**config.mk**
```make
export PLATFORM = ihp-sg13g2
export DESIGN_NAME = mat_seq_control
export DESIGN_NICKNAME = d
export VERILOG_FILES = /design/src/rtl/mat_seq_control.sv
export SDC_FILE = /design/constraint.sdc
export NUM_CORES = 1
export LEC_CHECK = 0
export BUFFER_PORTS_ARGS = -buffer_cell sg13g2_buf_1
export CORE_AREA = 24 24 463 466
export CTS_CLUSTER_DIAMETER = 50
export DETAILED_ROUTE_END_ITERATION = 8
export DIE_AREA = 0 0 487 490
export SLEW_MARGIN = 10
export SYNTH_ARGS = -nofsm -noshare
export SYNTH_HDL_FRONTEND = slang
export SYNTH_SLANG_ARGS = --single-unit
```
**constraint.sdc**
```tcl
create_clock -name clk_i -period 5.2 [get_ports clk_i]
set_clock_uncertainty 0.2 [all_clocks]
set_input_delay 1.3 -clock clk_i [delete_from_list [all_inputs] [get_ports clk_i]]
set_output_delay 1.3 -clock clk_i [all_outputs]
set_load 0.02 [all_outputs]
```
**src/rtl/mat_seq_control.sv**
```systemverilog
// Instruction sequencer for one matrix unit and its row cache: loadable program,
// fixed-latency SETW/MULT strobes, one level of counted loops.
// Optional perf counters are compiled in with MAT_SEQ_PERF_EN.
module mat_seq_control #(
  parameter int WIDTH        = 16,
  parameter int CACHE_SIZE   = 8,
  parameter int INST_DEPTH   = 32,
  parameter int UNIT_LATENCY = 16,
  localparam int WIDTH_ADDR_SIZE = $clog2(WIDTH),
  localparam int CACHE_ADDR_SIZE = $clog2(CACHE_SIZE),
  localparam int INST_ADDR_SIZE  = $clog2(INST_DEPTH)
) (
  input  logic                       clk_i,
  input  logic                       rst_ni,
  input  logic                       inst_we_i,
  input  logic [INST_ADDR_SIZE-1:0]  inst_waddr_i,
  input  logic [27:0]                inst_wdata_i,
  input  logic                       start_i,
  output logic                       busy_o,
  output logic                       done_o,
  output logic                       error_o,
  output logic                       cache_rd_en_o,
  output logic [CACHE_ADDR_SIZE-1:0] cache_rd_addr_o,
  output logic                       cache_wr_en_o,
  output logic [CACHE_ADDR_SIZE-1:0] cache_wr_addr_o,
  output logic                       unit_set_weight_o,
  output logic [WIDTH_ADDR_SIZE-1:0] unit_set_weight_row_o,
  output logic                       unit_valid_o
`ifdef MAT_SEQ_PERF_EN
  ,
  output logic [31:0]                perf_cycles_o,
  output logic [15:0]                perf_mults_o
`endif
);

  localparam int PCW = INST_ADDR_SIZE + 1;
  localparam int WCW = $clog2(UNIT_LATENCY + 1);
  localparam int IMEM = 1 << INST_ADDR_SIZE;

  localparam logic [3:0] OP_NOP  = 4'd0;
  localparam logic [3:0] OP_SETW = 4'd1;
  localparam logic [3:0] OP_MULT = 4'd2;
  localparam logic [3:0] OP_LOOP = 4'd3;
  localparam logic [3:0] OP_HALT = 4'd4;

  localparam logic [2:0] S_IDLE      = 3'd0;
  localparam logic [2:0] S_EXEC      = 3'd1;
  localparam logic [2:0] S_SETW2     = 3'd2;
  localparam logic [2:0] S_MULT_WAIT = 3'd3;
  localparam logic [2:0] S_MULT_WB   = 3'd4;

  logic [2:0]     state_q, state_d;
  logic [PCW-1:0] pc_q, pc_d;
  logic           loop_act_q, loop_act_d;
  logic [7:0]     loop_cnt_q, loop_cnt_d;
  logic [WCW-1:0] wait_q, wait_d;
  logic           error_q, error_d;

  logic [27:0]    imem [IMEM];
  logic [27:0]    inst;
  logic [3:0]     op;
  logic [7:0]     fa, fb, fp;
  logic           pc_ovf, illegal, halt_ex, err_ex, mult_wb;
  logic [PCW-1:0] pc_inc;

  // Program memory: written only while idle, never reset.
  always_ff @(posedge clk_i) begin
    if (inst_we_i && state_q == S_IDLE && 32'(inst_waddr_i) < INST_DEPTH)
      imem[inst_waddr_i] <= inst_wdata_i;
  end

  assign inst   = imem[pc_q[INST_ADDR_SIZE-1:0]];
  assign op     = inst[3:0];
  assign fa     = inst[11:4];
  assign fb     = inst[19:12];
  assign fp     = inst[27:20];
  assign pc_inc = pc_q + PCW'(1);

  // Stepping past the last word leaves pc == INST_DEPTH; that fetch acts as an erroring HALT.
  assign pc_ovf  = (pc_q == PCW'(INST_DEPTH));
  assign illegal = (op > OP_HALT);
  assign halt_ex = (state_q == S_EXEC) && (pc_ovf || illegal || op == OP_HALT);
  assign err_ex  = (state_q == S_EXEC) && (pc_ovf || illegal);

  always_comb begin
    state_d               = state_q;
    pc_d                  = pc_q;
    loop_act_d            = loop_act_q;
    loop_cnt_d            = loop_cnt_q;
    wait_d                = wait_q;
    error_d               = error_q;
    done_o                = 1'b0;
    cache_rd_en_o         = 1'b0;
    cache_rd_addr_o       = '0;
    cache_wr_en_o         = 1'b0;
    cache_wr_addr_o       = '0;
    unit_set_weight_o     = 1'b0;
    unit_set_weight_row_o = '0;
    unit_valid_o          = 1'b0;
    mult_wb               = 1'b0;
    case (state_q)
      S_IDLE: begin
        if (start_i) begin
          state_d    = S_EXEC;
          pc_d       = '0;
          loop_act_d = 1'b0;
          loop_cnt_d = '0;
          error_d    = 1'b0;
        end
      end
      S_EXEC: begin
        if (halt_ex) begin
          // The halt-decode cycle is the done cycle.
          done_o     = 1'b1;
          state_d    = S_IDLE;
          pc_d       = '0;
          loop_act_d = 1'b0;
          if (err_ex) error_d = 1'b1;
        end else begin
          case (op)
            OP_NOP: pc_d = pc_inc;
            OP_SETW: begin
              cache_rd_en_o   = 1'b1;
              cache_rd_addr_o = fa[CACHE_ADDR_SIZE-1:0];
              state_d         = S_SETW2;
            end
            OP_MULT: begin
              cache_rd_en_o   = 1'b1;
              cache_rd_addr_o = fa[CACHE_ADDR_SIZE-1:0];
              wait_d          = '0;
              state_d         = S_MULT_WAIT;
            end
            OP_LOOP: begin
              if (loop_act_q) begin
                if (loop_cnt_q != 8'd0) begin
                  loop_cnt_d = loop_cnt_q - 8'd1;
                  pc_d       = PCW'(fa[INST_ADDR_SIZE-1:0]);
                end else begin
                  loop_act_d = 1'b0;
                  pc_d       = pc_inc;
                end
              end else if (fp != 8'd0) begin
                loop_act_d = 1'b1;
                loop_cnt_d = fp - 8'd1;
                pc_d       = PCW'(fa[INST_ADDR_SIZE-1:0]);
              end else begin
                pc_d = pc_inc;
              end
            end
            default: ;
          endcase
        end
      end
      S_SETW2: begin
        unit_set_weight_o     = 1'b1;
        unit_set_weight_row_o = fp[WIDTH_ADDR_SIZE-1:0];
        pc_d                  = pc_inc;
        state_d               = S_EXEC;
      end
      S_MULT_WAIT: begin
        // First wait cycle presents the vector; UNIT_LATENCY more cycles follow.
        unit_valid_o = (wait_q == '0);
        if (wait_q == WCW'(UNIT_LATENCY)) state_d = S_MULT_WB;
        else                              wait_d  = wait_q + WCW'(1);
      end
      S_MULT_WB: begin
        cache_wr_en_o   = 1'b1;
        cache_wr_addr_o = fb[CACHE_ADDR_SIZE-1:0];
        mult_wb         = 1'b1;
        pc_d            = pc_inc;
        state_d         = S_EXEC;
      end
      default: state_d = S_IDLE;
    endcase
  end

  assign busy_o  = (state_q != S_IDLE) && !halt_ex;
  assign error_o = error_q || err_ex;

  always_ff @(posedge clk_i or negedge rst_ni) begin
    if (!rst_ni) begin
      state_q    <= S_IDLE;
      pc_q       <= '0;
      loop_act_q <= 1'b0;
      loop_cnt_q <= '0;
      wait_q     <= '0;
      error_q    <= 1'b0;
    end else begin
      state_q    <= state_d;
      pc_q       <= pc_d;
      loop_act_q <= loop_act_d;
      loop_cnt_q <= loop_cnt_d;
      wait_q     <= wait_d;
      error_q    <= error_d;
    end
  end

`ifdef MAT_SEQ_PERF_EN
  logic [31:0] perf_cycles_q;
  logic [15:0] perf_mults_q;
  logic        start_acc;

  assign start_acc = (state_q == S_IDLE) && start_i;

  always_ff @(posedge clk_i or negedge rst_ni) begin
    if (!rst_ni) begin
      perf_cycles_q <= '0;
      perf_mults_q  <= '0;
    end else if (start_acc) begin
      perf_cycles_q <= '0;
      perf_mults_q  <= '0;
    end else begin
      if (busy_o && perf_cycles_q != '1) perf_cycles_q <= perf_cycles_q + 32'd1;
      if (mult_wb && perf_mults_q != '1) perf_mults_q <= perf_mults_q + 16'd1;
    end
  end

  assign perf_cycles_o = perf_cycles_q;
  assign perf_mults_o  = perf_mults_q;
`endif

  logic unused_fields;
  assign unused_fields = ^{fa, fb, fp};

endmodule

```
# Word level (Yosys, flattened, before mapping)
# Memories as Yosys holds them, arrays and structs flattened.
# Index checks and enable logic that the tools add are counted.
# op_classes
n_addsub	4
n_mul	0
div_mod_pow	0
order_cmp	1
n_eq_ne	23
n_shift	0
n_mux	48
n_bitwise	0
reduce_logical	25
# ops
operator	count
$mux 8	6
$mux 6	5
$mux 3	7
$mux 1	18
$pmux 6 s3	1
$pmux 8 s2	1
$reduce_bool 8->1	2
$sub 8x1->8 const B	2
$mux 5	3
$ne 2x2->1 const B	6
$pmux 3 s4	1
$pmux 6 s2	1
$pmux 5 s2	1
$ne 3x2->1 const B	3
$reduce_and 3->1	3
$eq 4x2->1 const B	2
$ne 4x2->1 const B	2
$reduce_and 4->1	2
$add 6x1->6 const B	1
$eq 3x2->1 const B	2
$eq 6x6->1 const B	1
$pmux 3 s2	1
$reduce_and 6->1	1
$reduce_bool 3->1	2
other kinds (18)	27
# word_totals
register_bits	24
latch_bits	0
mem_bits_rw	896
romBits	0
inputBits	37
out_inout_bits	17
wordCells	108
mem_count	1
# mem_list
memory	words	word_bits	rd	rd_ports_with_merged_regs	wr	line	rtl
imem	32	28	1	0	1	59	logic [27:0] imem [IMEM];

# Depth between registers and ports, before layout
# Gate-level depths: netlist (run 1).
# An unclocked memory read counts as a cell.
# logic_depth
depth_word	7
depth_mapped	16
depth_no_buf	9

# Worst setup path after synthesis (run 1)
# No wires, ideal clock.
# synth_path
kind	register to output
startpoint	reg pc_q[0]
endpoint	out cache_wr_addr_o[0]
t_arrival_ps	1826
required_ps	3700
setup_slack_ps	1874
path_stages_with_launch	12
path_buffers	7
cell_sequence	dfrbpq_1 buf_8 buf_16 buf_8 buf_4 buf_2 buf_2 buf_2 mux4_1 mux4_1 nand2_1 a21oi_1
# synth_via
elab_chain_len	2
# synth_lines
element	line	rtl
start, declared	53	logic [PCW-1:0] pc_q, pc_d;
start signal, assigned	190	pc_q <= pc_d;
$mem_v2 32x28	n/a	
$mux 3	101	case (state_q)
end, declared	25	output logic [CACHE_ADDR_SIZE-1:0] cache_wr_addr_o,
# No other way between the ends.

# Final worst setup path (run 1)
# layout_path
startpoint	reg pc_q[0]
endpoint	out cache_rd_addr_o[2]
# layout_via
elab_chain_len	7
elab_cells_between_ends	13
classes_between	1 x order compare; 4 x eq/ne; 3 x mux; 4 x reduce/logical; 1 x memory
# layout_lines
element	line	rtl
$mem_v2 32x28	n/a	
$gt 4x3->1	81	assign illegal = (op > OP_HALT);
$logic_or 1x1->1 (2 in series)	82	assign halt_ex = (state_q == S_EXEC) && (pc_ovf || illegal || op == OP_HALT);
$logic_and 1x1->1	82	
$mux 3 *	112	if (halt_ex) begin
$mux 3 *	101	
end, declared	23	output logic [CACHE_ADDR_SIZE-1:0] cache_rd_addr_o,
# Every way passes the cells marked *; elsewhere a longest branch is shown, timed or not.

==> results of run 1 <==
-- logic make-up after synthesis --
family                 count (synthesis)  synth area share (%)
AO/OA/AOI/OAI                         94                  1.60
flip-flops                           664                  56.6
AND/OR/NAND/NOR                      292                  4.48
multiplexers                         873                  32.4
other                                  1                0.0126
buffers and inverters                266                  4.52
XOR/XNOR                              13                 0.329
-- layer usage --
metal / track usage (%) / vias up / wire length (µm)
Metal5: 0 / - / 79
Metal4: 0.0483 / 12 / 1930
Metal3: 10.8 / 288 / 55300
Metal2: 14.8 / 8880 / 60900
Metal1: - / 9726 / -
-- sequential cells by signal (all words and copies together), names as in the netlist --
signal / count
state_q: 3
loop_cnt_q: 8
imem: 640
error_q: 1
pc_q: 6
wait_q: 5
loop_act_q: 1
-- worst max path at each step --
stage                                   start                  endpoint  slack (ps)  depth (start not counted)
after floorplan           pc_q[0]$_DFFE_PN0P_        cache_wr_addr_o[0]        1870                         11
after global placement    pc_q[0]$_DFFE_PN0P_  unit_set_weight_row_o[1]        1260                          9
after detailed placement  pc_q[0]$_DFFE_PN0P_  unit_set_weight_row_o[1]        1270                          9
after CTS                 pc_q[0]$_DFFE_PN0P_  unit_set_weight_row_o[1]         870                          9
after global routing      pc_q[0]$_DFFE_PN0P_        cache_rd_addr_o[2]         690                         10
final                     pc_q[0]$_DFFE_PN0P_        cache_rd_addr_o[2]         920                         10
-- critical path, stage by stage (launching register included) --
cell and delay, ps:
dfrbpq_1 290, buf_1 270, nand2_1 370, buf_1 250, nor2_1 100, nor4_1 80
nor4_2 320, and3_1 260, nand2_1 180, nor2_1 120, buf_1 170
-- power by group through the flow --
| stage | combinational (µW) | clock, µW | sequential (µW) |
|---|---|---|---|
| after floorplan | 2310 | 0 | 7700 |
| after global placement | 2730 | 0 | 7770 |
| after detailed placement | 2730 | 0 | 7780 |
| after CTS | 2740 | 5870 | 7730 |
| after global routing | 2930 | 6070 | 7760 |
| final | 2740 | 5850 | 7730 |
-- placed cells by master (no fill, tap or decap), types with 3 or more instances in the layout --
master and instances:
buf_8 19, or2_1 4, and2_1 13, mux2_1 734
nand4_1 7, or4_1 9, a221oi_1 5, inv_4 14
xor2_1 6, dfrbpq_1 664, nor3_1 8, nand2_1 48
nor4_1 12, buf_16 133, a21oi_1 20, buf_2 26
inv_2 26, xnor2_1 7, buf_1 273, a21o_1 3
nand2b_1 19, and3_1 5, o21ai_1 49, nor2b_1 17
nand3_1 19, nor2_1 111, inv_1 34, mux4_1 139
a22oi_1 17, and4_1 6, tiehi 640, nand3b_1 6
buf_4 3
-- cell usage after synthesis --
| library cell | count |
|---|---|
| mux2_1 | 734 |
| dfrbpq_1 | 664 |
| buf_1 | 188 |
| mux4_1 | 139 |
| nor2_1 | 111 |
| o21ai_1 | 49 |
| nand2_1 | 48 |
| buf_2 | 23 |
| a21oi_1 | 20 |
| nand2b_1 | 19 |
| nand3_1 | 19 |
| a22oi_1 | 17 |
| nor2b_1 | 17 |
| buf_8 | 15 |
| inv_1 | 15 |
| and2_1 | 13 |
| buf_4 | 13 |
| nor4_1 | 12 |
| or4_1 | 9 |
| buf_16 | 8 |
| nor3_1 | 8 |
| nand4_1 | 7 |
| xnor2_1 | 7 |
| and4_1 | 6 |
| nand3b_1 | 6 |
| xor2_1 | 6 |
| a221oi_1 | 5 |
| and3_1 | 5 |
| or2_1 | 4 |
| a21o_1 | 3 |
| inv_2 | 2 |
| inv_4 | 2 |
| nor3_2 | 2 |
| nor4_2 | 2 |
| or3_1 | 2 |
| nand2_2 | 1 |
| nand2b_2 | 1 |
| tiehi | 1 |
-- stage by stage --
stage | utilization [%] | instances | area, µm² | total power, µW
after floorplan | - | 2842 | 62100 | 10000
after global placement | 32.2 | 2897 | 61800 | 10500
after detailed placement | 32.2 | 2897 | 61800 | 10500
after CTS | 35.7 | 3104 | 68700 | 16300
after global routing | 35.7 | 3104 | 68700 | 16800
final | 35.7 | 3104 | 68700 | 16300
-- cell type report --
cell class	instances	area, µm²
clock buffers	152	6480
clock inverters	55	408
fillers	11600	124000
inverters	19	118
multi-input cells	1272	22300
flip-flops and latches	664	32500
tie cells	640	4640
repair buffers	302	2260
==> flow_summary.ini, run 1 <==
[outcome]
status = complete, but fails checks
violations = max-fanout violations

[timing]
drv_slew = 0
fin_ws_ps = 918
drv_fanout = 1
fin_tns_setup_ps = 0
finalHoldWorstSlack_ps = 98.7
clock.fmax_ghz = 0.234
setup_viol_count_final = 0
finalCritPeriodShare_pct = 82.3
hold_viol = 0
maxSlewHeadroom_pct = 60.1
period_needed_ps = 4280
rsz0062_at_grt = no
worstMarginPinSlew_ps = 1000

[cts]
clk_pin_slew_ps = 20
htree_levels = 4
clk_latency_ps = 350
cts.sinks = 664
cts_setup_buffers = 0
clk_path_buf_depth = 3
clockRootBuffer = buf_16
ctsHoldBuffers = 0
cts_tree = done
cts.repair.resized = 0
cts_made_buffers = 125

[critical_path]
worstPathArrival_ps = 2780
r2r_end = loop_cnt_q[6]$_DFFE_PN0P_
r2r_cells = 13
cp-start-kind = flop
critPathMaxFanout = 7
rr_startpoint = pc_q[0]$_DFFE_PN0P_
end_kind = primary output
cp.required_ps = 3700
r2r_slack_ps = 1490
criticalPathCategory = reg -> out

[cells_and_area]
layout-drive-gt1-share_pct = 7.31
antennaDiodeCount = 0
area_growth_pct = 19.7
final_nets = 3061

[detailed_routing]
wl_per_cell_um = 38.1
dr_total_vias = 18900
ant_nets = 0
first_iter_violations = 1018
drt_wl_total_um = 118000
drc_errors = 0
firstDrtPassIters = 4
routed_via_density = 6.09

[floorplan]
die_w_um = 487
start_util_pct = 29.9
fp.dieArea_um2 = 239000
ios = 54
core_area_um2 = 192000
fp.dieH_um = 490
rows = 116
n_tap_cell = 0

[synthesis]
yosys_warnings = 1
synth.top_cell.area_share_pct = 56.6
yosysSeqAreaShare_pct = 56.6
ys_seq_elements = 664
ys_types = 38
yosys-top-cells-area = dfrbpq_1 (57%), mux2_1 (23%), mux4_1 (9.2%)
synth_area_per_cell_um2 = 26.1
syn_inst = 2203
synth_area_leader_cell = dfrbpq_1
syn-cell-area_um2 = 57400

[grt]
grt.total_usage_pct = 6.33
gr-total-overflow = 0
first_global_vias = 20500
antenna_found_initial = 4
grt_max_degree = 17
grt_first_pass_wirelength_um = 170000

[power]
p_clk_share_pct = 35.8
p_per_area_nw_per_um2 = 237
p_switching_uw = 3240
swShare_pct = 19.9
p_seq_share_pct = 47.4
pwr-share-comb_pct = 16.8
leakagePower_uw = 8.19
irDropWorstVdd_uv = 3350
p_int_uw = 13100

[placement]
dp_hpwl_um = 86300
gp_congestion = 0.466
io_buffers = 45
pre_cts_ws_ps = 1270

[hold_path]
min_path_cells = 2
hp-start = loop_cnt_q[5]$_DFFE_PN0P_
min_path_type = reg -> reg
worstHoldEndpoint = loop_cnt_q[5]$_DFFE_PN0P_

[flow_run]
cap_violations = 0
No activity file was read; power rests on OpenSTA's default activity.
==> run 2: changes to the inputs <==
ABC_AREA = 1   (was default)
clock period = 4 ns   (was 5.2 ns; I/O delays follow)
==> flow_summary.ini, run 2 <==
[placement]
place_area_um2 = 61500
dp_hpwl_um = 97900
io_buffers = 45
dp_cells = 4251
gp_congestion = 0.471

[detailed_routing]
firstDrtPassIters = 5
routed_via_density = 5.98
dr_total_vias = 26700
first_iter_violations = 1517
wl_per_cell_um = 29.6
ant_nets = 0
drt_wl_total_um = 132000
drc_errors = 0

[critical_path]
r2r_slack_ps = 580
cpMostUsedCell = buf_1
cpLargestDelayFamily = buffers and inverters
critPathMaxStageDelay_ps = 300
r2r_end = loop_cnt_q[6]$_DFFE_PN0P_
cp.required_ps = 2800
cp-start-kind = flop
cp_slowest_cell = dfrbpq_2
rr_startpoint = pc_q[0]$_DFFE_PN0P_
end_kind = primary output
r2r_cells = 21
crit_path_cell_trace = buf_2 -> nand2_2 -> inv_8 -> buf_1 -> buf_1 -> buf_1 -> a22oi_1 -> nand2_1 -> a21oi_1 -> nor2_1 -> nand2_1 -> nor2_1 -> buf_1
criticalPathCategory = reg -> out
worstPathArrival_ps = 2530
crit_buf_inv = 6
critPathMaxFanout = 8

[cts]
cts_tree = done
clk_path_buf_depth = 3
clk_pin_slew_ps = 20
htree_levels = 4
clockRootBuffer = buf_16
cts_made_buffers = 121
cts.sinks = 664
clk_latency_ps = 360
ctsHoldBuffers = 0

[hold_path]
worstHoldEndpoint = imem[11][26]$_DFFE_PP_
min_path_type = reg -> reg
min_path_cells = 2
hp-start = imem[11][26]$_DFFE_PP_

[power]
pwr-share-comb_pct = 16.8
irDropWorstVdd_uv = 12200
p_clk_share_pct = 35.1
p_int_uw = 16200
p_per_area_nw_per_um2 = 314
p_switching_uw = 5190
leakagePower_uw = 8.11
p_seq_share_pct = 48.1
swShare_pct = 24.2

[timing]
finalCritPeriodShare_pct = 93.2
setup_viol_count_final = 0
drv_fanout = 1
drv_slew = 0
finalHoldWorstSlack_ps = 85.1
clock.fmax_ghz = 0.268
hold_viol = 0
worstMarginPinSlew_ps = 597
period_needed_ps = 3730
maxSlewHeadroom_pct = 76.2
fin_tns_setup_ps = 0
rsz0062_at_grt = no

[floorplan]
n_tap_cell = 0
fp.dieArea_um2 = 239000
core_area_um2 = 192000
fp.dieH_um = 490
rows = 116
die_w_um = 487
ios = 54
start_util_pct = 29.8

[synthesis]
synth_comb_area_leader = simple AND/OR/NAND/NOR gates
synth_mux_area_share_pct = 0
synth_area_per_cell_um2 = 16.4
syn-cell-area_um2 = 57300
synth.top_cell.area_share_pct = 56.7
synth_compound_area_share_pct = 15.7
yosysSeqAreaShare_pct = 56.7
yosys_warnings = 1
synth_commonest_cells = nand2_1 (1031), o21ai_1 (681), dfrbpq_1 (664)
synth-xor-area-share_pct = 0.228
ys_types = 34
yosys-top-cells-area = dfrbpq_1 (57%), nand2_1 (13%), o21ai_1 (11%)
synth_area_leader_cell = dfrbpq_1
ys.flop_type = dfrbpq_1
syn_inst = 3494
yosysMostFrequentCell = nand2_1
ys_seq_elements = 664
synthSimpleGateAreaFrac_pct = 19.4

[cells_and_area]
antennaDiodeCount = 0
area_growth_pct = 19.2
fillers = 12200
reg_top3 = imem (640), loop_cnt_q (8), pc_q (6)
fin_cells = 4461
layout-drive-gt1-share_pct = 5.74
layout_commonest_cell = nand2_1
layout_common_cells = nand2_1 (1031), o21ai_1 (681), dfrbpq_1 (662), tiehi (640), buf_1 (445)
largest_reg_flops = 640
fin_area_um2 = 68300
largest_register = imem
final_nets = 4419

[grt]
first_global_vias = 26400
grt_first_pass_wirelength_um = 194000
grt.total_usage_pct = 7.01
grt_max_degree = 17
gr-total-overflow = 0
antenna_found_initial = 7

[outcome]
violations = max-fanout violations
status = complete, but fails checks

[flow_run]
cap_violations = 0
==> run 2: changes by cell type after synthesis, moves of 25 or more <==
cell and delta:
nor2b_1 +46, a22oi_1 +138, o21ai_1 +632, mux4_1 -139
buf_2 +111, nand3_1 +110, nor2_1 -25, mux2_1 -734
nand2_1 +983, inv_1 +63, nand4_1 +32, buf_1 -58
a21oi_1 +89
==> run 2: per-stage QoR <==
stage | power, µW | util (%) | setup WS [ps]
after floorplan | 13000 | - | 1240
after global placement | 13800 | 32.0 | 390
after detailed placement | 13900 | 32.0 | 393
after CTS | 21400 | 35.5 | 8.66
after global routing | 22200 | 35.5 | 0.957
final | 21400 | 35.5 | 272
==> run 2: worst max-delay path by stage <==
stage | startpoint | to | slack, ps | cells past startpoint
final | pc_q[0]$_DFFE_PN0P_ | unit_set_weight_row_o[2] | 270 | 13
after CTS | pc_q[1]$_DFFE_PN0P_ | error_o | 9 | 16
after floorplan | pc_q[0]$_DFFE_PN0P_ | cache_wr_addr_o[1] | 1240 | 14
after detailed placement | pc_q[0]$_DFFE_PN0P_ | unit_set_weight_row_o[2] | 390 | 13
after global placement | pc_q[1]$_DFFE_PN0P_ | cache_rd_addr_o[1] | 390 | 15
after global routing | pc_q[0]$_DFFE_PN0P_ | cache_rd_addr_o[2] | 1 | 14
==> run 2: kinds of logic after synthesis <==
group                     Yosys count
and+or+nand+nor                  1429
AOI/OAI and AO/OA                 957
DFF                               664
buffers and inverters             434
xor gates and xnor gates            9
other                               1
==> run 2: area by class of cell <==
type / instances / area (µm²) / share of cell area (%)
clock buffer: 148 / 6410 / 9.38
clock inverter: 54 / 372 / 0.544
inverter: 92 / 591 / 0.865
multi-input combinational: 2395 / 20300 / 29.7
sequential: 664 / 32500 / 47.6
tie: 640 / 4640 / 6.80
timing repair buffer: 468 / 3500 / 5.13
==> run 2: routing by layer <==
metal	vias to the layer above	wire, µm	track usage, %
Metal5	-	158	0
Metal4	21	4610	0.0552
Metal3	678	60400	11.8
Metal2	12600	66700	16.6
Metal1	13400	-	-
==> run 2: timing repair <==
action,in CTS,in global routing
setup buffers,3,5
setup endpoints to repair,5,11
pin swaps,1,3
resized for setup,1,5
cloned,0,0
==> run 2: power by group through the flow <==
stage,clock network (µW),registers (µW),logic [µW]
after detailed placement,0,10400,3510
after global routing,7790,10400,3990
after CTS,7540,10300,3550
after global placement,0,10400,3480
after floorplan,0,10200,2720
final,7530,10300,3590
==> run 2: worst min-delay path, stage by stage, from the launching register on <==
cell and delay [ps]:
dfrbpq_1 170, nand2_1 40, o21ai_1 40
==> run 3: changes to the inputs <==
==> constraint.sdc (replaced) <==
create_clock -name clk_i -period 4 [get_ports clk_i]
set_clock_uncertainty 0.2 [all_clocks]
set_input_delay 0.6 -clock clk_i [delete_from_list [all_inputs] [get_ports clk_i]]
set_output_delay 0.6 -clock clk_i [all_outputs]
set_load 0.02 [all_outputs]
==> flow_summary.ini, run 3 (synthesis results as in run 2) <==
[cts]
htree_levels = 4
clk_pin_slew_ps = 20
clockRootBuffer = buf_16
ctsHoldBuffers = 0
cts.sinks = 664
clk_path_buf_depth = 3
cts_tree = done
clk_latency_ps = 360
cts_made_buffers = 117

[floorplan]
core_area_um2 = 192000
rows = 116
n_tap_cell = 0
die_w_um = 487
fp.dieArea_um2 = 239000
fp.dieH_um = 490
start_util_pct = 29.8
ios = 54

[timing]
setup_viol_count_final = 0
fin_tns_setup_ps = 0
period_needed_ps = 3690
hold_viol = 0
finalCritPeriodShare_pct = 92.3
maxSlewHeadroom_pct = 63.5
clock.fmax_ghz = 0.271
drv_fanout = 1
worstMarginPinSlew_ps = 916
rsz0062_at_grt = no
fin_ws_ps = 307
drv_slew = 0

[grt]
gr-total-overflow = 0
grt.total_usage_pct = 7.01
grt_max_degree = 17
antenna_found_initial = 5
first_global_vias = 26000
grt_first_pass_wirelength_um = 194000

[critical_path]
cp_slowest_cell = nor2_1
crit_path_cell_trace = buf_1 -> nor2_2 -> buf_4 -> buf_8 -> buf_2 -> a22oi_1 -> nand3_1 -> nand2_1 -> nand2_1 -> nand2_1 -> nor2_1 -> nor2_2 -> nand3_1 -> inv_4 -> nand2_2 -> nor2_1 -> buf_1
cpMostUsedCell = nand2_1
cp.required_ps = 3200
critPathMaxStageDelay_ps = 340
cp-start-kind = flop
worstPathArrival_ps = 2890
critPathMaxFanout = 8
end_kind = primary output
criticalPathCategory = reg -> out

[cells_and_area]
largest_register = imem
area_growth_pct = 18.4
layout.area.seq_um2 = 32500
layout_common_cells = nand2_1 (1031), o21ai_1 (681), dfrbpq_1 (664), tiehi (640), buf_1 (429)
final_nets = 4393
layout-drive-gt1-share_pct = 5.31
largest_reg_flops = 640
layout_commonest_cell = nand2_1
fillers = 12200
multi_input_area_um2 = 20300
antennaDiodeCount = 0
reg_top3 = imem (640), loop_cnt_q (8), pc_q (6)

[placement]
dp_hpwl_um = 98000
io_buffers = 45
pre_cts_ws_ps = 571
gp_congestion = 0.472

[hold_path]
min_path_type = reg -> reg

[detailed_routing]
ant_nets = 0
dr_total_vias = 26400
wl_per_cell_um = 29.8
firstDrtPassIters = 5
drt_wl_total_um = 132000
drc_errors = 0
routed_via_density = 5.98
first_iter_violations = 1500

[power]
p_per_area_nw_per_um2 = 312
leakagePower_uw = 8.13
irDropWorstVdd_uv = 8350

[outcome]
violations = max-fanout violations
status = complete, but fails checks

[flow_run]
cap_violations = 0
[run 3: layout make-up]
class / count / share of cell area [%]
repair buffers: 446 / 4.89
multi-input cells: 2395 / 29.9
inverters: 92 / 0.871
clock inverters: 43 / 0.446
flip-flops and latches: 664 / 47.9
clock buffers: 142 / 9.14
tie cells: 640 / 6.84
[run 3: report_power, final]
group / switching, µW / internal (µW)
Combinational: 2540 / 1020
Sequential: 285 / 10000
Clock: 2300 / 4990
Total: 5130 / 16000
[run 3: worst paths after layout]
kind	startpoint	endpoint	slack [ps]	depth (start not counted)
worst max-delay path	pc_q[0]$_DFFE_PN0P_	cache_rd_addr_o[0]	310	17
worst min-delay path	imem[20][22]$_DFFE_PP_	imem[20][22]$_DFFE_PP_	80	2
worst max register to register	pc_q[0]$_DFFE_PN0P_	loop_cnt_q[3]$_DFFE_PN0P_	630	20
worst min register to register	imem[20][22]$_DFFE_PP_	imem[20][22]$_DFFE_PP_	80	2
max in group asynchronous	rst_ni	pc_q[3]$_DFFE_PN0P_	2780	3
min in group asynchronous	rst_ni	loop_cnt_q[3]$_DFFE_PN0P_	310	1
[run 3: timing repair]
item	CTS	global route
gates resized for setup	0	1
endpoints found under the setup margin	0	5
setup buffers	0	8
[run 3: worst max-delay path: cells and delay by family, from the launching register on]
kind | cells | cell delay, ps
and+or+nand+nor | 10 | 1260
buffers and inverters | 6 | 840
DFF | 1 | 310
AOI/OAI and AO/OA | 1 | 100
[run 3: metal layers]
metal	global-route usage [%]	routed length (µm)	vias up
Metal5	0	298	-
Metal4	0.124	5080	24
Metal3	11.8	60400	679
Metal2	16.5	66000	12400
Metal1	-	-	13300
[run 3: stage by stage]
| step | hold WS, ps | total power, µW | cell area [µm²] | utilization [%] | cells |
|---|---|---|---|---|---|
| floorplan | 65.8 | 13000 | 62000 | - | 4133 |
| global placement | 75.1 | 13800 | 61300 | 31.9 | 4229 |
| finish | 84.2 | 21200 | 67900 | 35.3 | 4422 |
| detailed placement | 78.8 | 13900 | 61300 | 31.9 | 4229 |
| CTS | 86.4 | 21100 | 67800 | 35.2 | 4414 |
| global route | 95.6 | 21900 | 67900 | 35.3 | 4422 |
